## src/rtl/counter_seq_ctrl.sv

```systemverilog
`default_nettype none
// ============================================================================
// Module      : counter_seq_ctrl
// Description : Sequencer for an external WIDTH-bit up-counter datapath.
//               Issues a one-cycle clear, then prescaled increment strobes
//               until the counter reaches the programmed terminal count,
//               pulses done, and either stops (one-shot) or restarts
//               (auto-reload).
// Revision    : 1.0 - initial release
// ----------------------------------------------------------------------------
// Ports:
//   clk         in   system clock, rising edge
//   rst_n       in   asynchronous active-low reset
//   ena         in   low freezes all state and silences the strobes
//   start       in   level, begins a sequence from IDLE
//   stop        in   level, aborts any sequence (beats start)
//   auto_reload in   latched at start: restart after done
//   prescale    in   latched at start: count every prescale+1 RUN cycles
//   terminal    in   latched at start: count value that ends the sequence
//   cnt_value   in   registered count from the datapath
//   cnt_clr     out  clear strobe to the counter
//   cnt_en      out  increment strobe to the counter
//   done        out  one-cycle pulse on terminal match
//   busy        out  high whenever the FSM is not IDLE
//   state       out  FSM state for debug (IDLE=0 CLEAR=1 RUN=2 WAIT=3)
//   irq         out  sticky completion flag (COUNTER_SEQ_IRQ_STICKY_EN only)
//   irq_clr     in   clears irq (COUNTER_SEQ_IRQ_STICKY_EN only)
// Optional feature macro: COUNTER_SEQ_IRQ_STICKY_EN
// ============================================================================
module counter_seq_ctrl #(
    parameter int WIDTH = 8,
    parameter int PS_W  = 4
) (
    input  logic             clk,
    input  logic             rst_n,
    input  logic             ena,
    input  logic             start,
    input  logic             stop,
    input  logic             auto_reload,
    input  logic [PS_W-1:0]  prescale,
    input  logic [WIDTH-1:0] terminal,
    input  logic [WIDTH-1:0] cnt_value,
    output logic             cnt_clr,
    output logic             cnt_en,
    output logic             done,
    output logic             busy,
    output logic [1:0]       state,
    output logic             irq,
    input  logic             irq_clr
);

    typedef enum logic [1:0] {
        S_IDLE  = 2'b00,
        S_CLEAR = 2'b01,
        S_RUN   = 2'b10,
        S_WAIT  = 2'b11
    } state_t;

    localparam logic [PS_W-1:0] c_ps_one = {{(PS_W-1){1'b0}}, 1'b1};

    state_t            r_state;
    state_t            w_state_nxt;
    logic [PS_W-1:0]   r_ps_cnt;
    logic [PS_W-1:0]   w_ps_cnt_nxt;
    logic [PS_W-1:0]   r_ps_shd;
    logic [WIDTH-1:0]  r_term_shd;
    logic              r_auto_shd;
    logic              w_latch;
    logic              w_match;
    logic              w_clr;
    logic              w_en;
    logic              w_done;

    // cnt_value already reflects the strobe of the previous cycle, so the
    // match is seen on the first cycle the counter sits at terminal.
    assign w_match = (cnt_value == r_term_shd);

    always_ff @(posedge clk or negedge rst_n) begin
        if (!rst_n) begin
            r_state    <= S_IDLE;
            r_ps_cnt   <= '0;
            r_ps_shd   <= '0;
            r_term_shd <= '0;
            r_auto_shd <= 1'b0;
        end else if (ena) begin
            r_state  <= w_state_nxt;
            r_ps_cnt <= w_ps_cnt_nxt;
            if (w_latch) begin
                r_ps_shd   <= prescale;
                r_term_shd <= terminal;
                r_auto_shd <= auto_reload;
            end
        end
    end

    // Everything below is qualified by ena: with ena low the strobes stay
    // quiet and the registers above hold, so operation resumes seamlessly.
    always_comb begin
        w_state_nxt  = r_state;
        w_ps_cnt_nxt = r_ps_cnt;
        w_latch      = 1'b0;
        w_clr        = 1'b0;
        w_en         = 1'b0;
        w_done       = 1'b0;
        if (ena) begin
            if (stop) begin
                w_state_nxt  = S_IDLE;
                w_ps_cnt_nxt = '0;
            end else begin
                case (r_state)
                    S_IDLE: begin
                        if (start) begin
                            w_latch     = 1'b1;
                            w_state_nxt = S_CLEAR;
                        end
                    end
                    S_CLEAR: begin
                        w_clr        = 1'b1;
                        w_ps_cnt_nxt = '0;
                        w_state_nxt  = S_RUN;
                    end
                    S_RUN: begin
                        if (w_match) begin
                            w_done      = 1'b1;
                            w_state_nxt = r_auto_shd ? S_CLEAR : S_WAIT;
                        end else if (r_ps_cnt == r_ps_shd) begin
                            w_en         = 1'b1;
                            w_ps_cnt_nxt = '0;
                        end else begin
                            w_ps_cnt_nxt = r_ps_cnt + c_ps_one;
                        end
                    end
                    S_WAIT: begin
                        // Wait for start to drop so a held start cannot
                        // immediately launch another one-shot.
                        if (!start) begin
                            w_state_nxt = S_IDLE;
                        end
                    end
                    default: begin
                        w_state_nxt = S_IDLE;
                    end
                endcase
            end
        end
    end

    assign cnt_clr = w_clr;
    assign cnt_en  = w_en;
    assign done    = w_done;
    assign busy    = (r_state != S_IDLE);
    assign state   = r_state;

`ifdef COUNTER_SEQ_IRQ_STICKY_EN
    logic r_irq;

    // Set beats clear so a completion coinciding with irq_clr is not lost.
    always_ff @(posedge clk or negedge rst_n) begin
        if (!rst_n) begin
            r_irq <= 1'b0;
        end else if (ena) begin
            if (w_done) begin
                r_irq <= 1'b1;
            end else if (irq_clr) begin
                r_irq <= 1'b0;
            end
        end
    end

    assign irq = r_irq;
`else
    logic w_unused_irq_clr;

    assign w_unused_irq_clr = irq_clr;
    assign irq              = 1'b0;
`endif

endmodule
`default_nettype wire

```

## config.mk

```make
export PLATFORM = asap7
export DESIGN_NAME = counter_seq_ctrl
export DESIGN_NICKNAME = d
export VERILOG_FILES = /design/src/rtl/counter_seq_ctrl.sv
export SDC_FILE = /design/constraint.sdc
export NUM_CORES = 1
export LEC_CHECK = 0
export BUFFER_PORTS_ARGS = -buffer_cell BUFx3_ASAP7_75t_R
export CAP_MARGIN = 10
export CORE_MARGIN = 1
export CORE_UTILIZATION = 53
export CORNER = TC
export DETAILED_ROUTE_END_ITERATION = 8
export PLACE_DENSITY = 0.82
export SYNTH_ARGS = -nofsm -noshare
export SYNTH_HDL_FRONTEND = slang
export SYNTH_SLANG_ARGS = --single-unit
export TNS_END_PERCENT = 100
```

## constraint.sdc

```tcl
# times in ps, capacitances in fF
create_clock -name clk -period 280 [get_ports clk]
set_input_delay 56 -clock clk [delete_from_list [all_inputs] [get_ports clk]]
set_output_delay 56 -clock clk [all_outputs]
set_load 10 [all_outputs]
```

==> summary.md <==
| Metric | Value |
|---|---|
| Top cells by count, synth | DFFASRHQNx1, AO21x1, NOR2x1 |
| Slew @ Worst Pin | 58.67 ps |
| Area delta synth->final | 39.89% |
| Reg2Reg Depth | 6 |
| Reg2reg start | r_term_shd[4]$_DFFE_PN0P_ |
| Max-slew violations | 0 |
| Min-Delay Path Class | primary input to async pin |
| DP Wirelength | 237.1 microns |
| Final min period | 324.5 ps |
| R2r setup slk | 8 ps |
| Post-synthesis sequential area ratio | 0.4458 |
| Rel. slew slack | 0.8166 |
| Ys Warns | 1 |
| Max Cap Violations | 0 |
| Fmax | 3082 MHz |
| Largest area contributor in the netlist | DFFASRHQNx1 |
| Rows | 20 |
| DRC viols | 0 |
| Vias | 1,149 |
| Syn Inst Count | 108 |
| Hold Fails Final Rpt | 0 |
| Buffers added on ports | 31 |
| CP arrival | 268 ps |
| Non-filler instance count after layout | 213 |
| First-pass GRT wire length | 498 microns |
| Std-Cell Core Area | 29.45 sq um |
| Share of layout cells above drive strength 1 | 0.3931 |
| Worst EP required | 224 ps |
| Fin worst setup slack | -44.46 ps |
| Clock transition at path regs | 31 ps |
| CTS tree | done |
| Worst Setup Start Kind | flip-flop |
| LEAKAGE | 16.94 nW |
| Pre-CTS WS | 1.115 ps |
| Placer Congestion | 0.4967 |
| Number of global-route vias before repair | 1,226 |
| Largest net degree at the start of global routing | 28 |
| DIE WIDTH | 7.520 microns |
| Vias per cell | 5.394 |
| Clock Sinks | 19 |
| Area share of the largest cell type after synthesis | 0.4458 |
| GR Overflow Total | 0 |
| Post-route ant nets | 0 |
| Initial Util | 0.5485 |
| Final setup TNS | -87.49 ps |
| Top-count cell post-synth | DFFASRHQNx1 |
| Violated checks | setup timing |
| DIE HEIGHT | 7.520 microns |
| # H-tree levels | 1 |
| WL/cell | 1.352 microns |
| Post-route cell area | 22.60 sq um |
| Area of the die | 56.55 sq um |
| Drt pass-1 iters | 2 |
| Run status | complete, but fails checks |
| Fillers | 156 |
| Initial DRC count | 11 |
| Ys async rst share | 1.000 |
| Mapped cell area | 16.16 sq um |
| Max clock buf depth | 2 |
| Seq cells post-synth | 19 |
| # hold bufs at CTS | 0 |
| Later-pin clock latency in the skew report | 45 ps |
| CP max FO | 4 |
| Netlist cell types | 27 |
| Syn Area/Cell | 0.1496 sq um |
| Final period util | 1.159 |
| R2r endpoint | r_ps_cnt[2]$_DFFE_PN0P_ |
| Largest cells by area after synthesis | DFFASRHQNx1, XNOR2x1, AO21x1, NOR2x1, XOR2x2 |
| Unrepaired setup endpoints after global routing | true |
| Cts bufs inserted | 3 |
| Post-Route WL | 288 microns |
| Pwr per Cell Area | 17,470 mW/mm^2 |
| # IOs | 34 |
| Worst VDD drop | 8.239 mV |
| Clock root cell | BUFx2 |
| Ys flop type | DFFASRHQNx1 |
| Final setup viols | 2 |
| Placed cell count | 201 |
| Final core occ | 0.7673 |
| Diode count | 0 |
| DP Area | 21.43 sq um |
| Gr usage total | 0.06564 |
| Clk_skew | 3.736 ps |
| Setup crit end kind | output pin |
| Layout net count | 201 |
| Kind of critical path | flip-flop to output pin |
[cell type report]
| cell class | count | area [sq um] | share of cell area |
|---|---|---|---|
| inverter | 10 | 0.4666 | 0.02065 |
| sequential | 19 | 7.203 | 0.3187 |
| clock buffer | 4 | 0.2916 | 0.01290 |
| timing repair buffer | 48 | 4.432 | 0.1961 |
| tap | 40 | 1.166 | 0.05161 |
| multi-input combinational | 72 | 8.165 | 0.3613 |
| tie | 20 | 0.8748 | 0.03871 |
[layer usage]
layer  wire length (microns)  global-route usage  vias to the layer above
M1                         -                   -                      463
M2                       104              0.1365                      611
M3                       141              0.1317                       58
M4                        23             0.02157                       17
M5                        18             0.03377                        0
M6                         0                   0                        0
M7                         0                   0                        -
[where the power goes]
part | total [W] | internal (W) | switching (W)
logic | 0.000209 | 0.000119 | 0.0000905
registers | 0.000148 | 0.000118 | 0.0000301
clock network | 0.0000380 | 0.0000146 | 0.0000234
total | 0.000395 | 0.000251 | 0.000144
[kinds of logic (layout without fill, tap and decap cells)]
group / count (synthesis) / after routing / synth area share
compound gates: 26 / 26 / 0.1688
xor+xnor: 13 / 13 / 0.1363
buf+inv: 15 / 62 / 0.05235
flops: 19 / 19 / 0.4458
other cells: 2 / 20 / 0.005415
simple gates: 33 / 33 / 0.1913
[repair_timing]
| item | in CTS | in global routing |
|---|---|---|
| resized for setup | 4 | 2 |
| endpoints found under the setup margin | 3 | 5 |
| cloned | 0 | 0 |
| setup buffers | 6 | 2 |
| pin swaps | 4 | 7 |
[worst max-delay path: stages, from the launching register on]
cell and delay [ps]:
DFFASRHQNx1 77, XOR2x2 33, OR4x1 40, INVx1 11, AND4x2 37, BUFx6f 24
[worst max path at each step]
stage              end                 startpoint
6_report        cnt_en    r_ps_cnt[1]$_DFFE_PN0P_
3_5_place_dp    cnt_en    r_ps_cnt[1]$_DFFE_PN0P_
5_1_grt         cnt_en  r_term_shd[0]$_DFFE_PN0P_
4_1_cts         cnt_en  r_term_shd[2]$_DFFE_PN0P_
2_1_floorplan  cnt_clr       state[0]$_DFFE_PN0P_
3_3_place_gp    cnt_en    r_ps_cnt[1]$_DFFE_PN0P_
[cells in the final DEF, fill, tap and decap left out, drive strengths merged, types with 4 or more instances in the layout]
| master | count |
|---|---|
| XNOR2 | 8 |
| TIEHI | 19 |
| XOR2 | 5 |
| NOR2 | 15 |
| INV | 10 |
| BUF | 52 |
| AO21 | 15 |
| AND3 | 4 |
| DFFASRHQN | 19 |
[per-stage QoR]
stage / power (W) / hold slack [ps]
final: 0.0003947 / 5.535
after global routing: 0.0004074 / 4.661
after CTS: 0.0003910 / 5.467
after detailed placement: 0.0003370 / 60.54
after global placement: 0.0003319 / 61.44
after floorplan: 0.0002924 / 34.84
[state kept, by name, summed over array words and instances (netlist names)]
signal      count
r_term_shd      8
r_ps_cnt        4
r_ps_shd        4
state           2
r_auto_shd      1
Power figures use the tool's default switching activity.
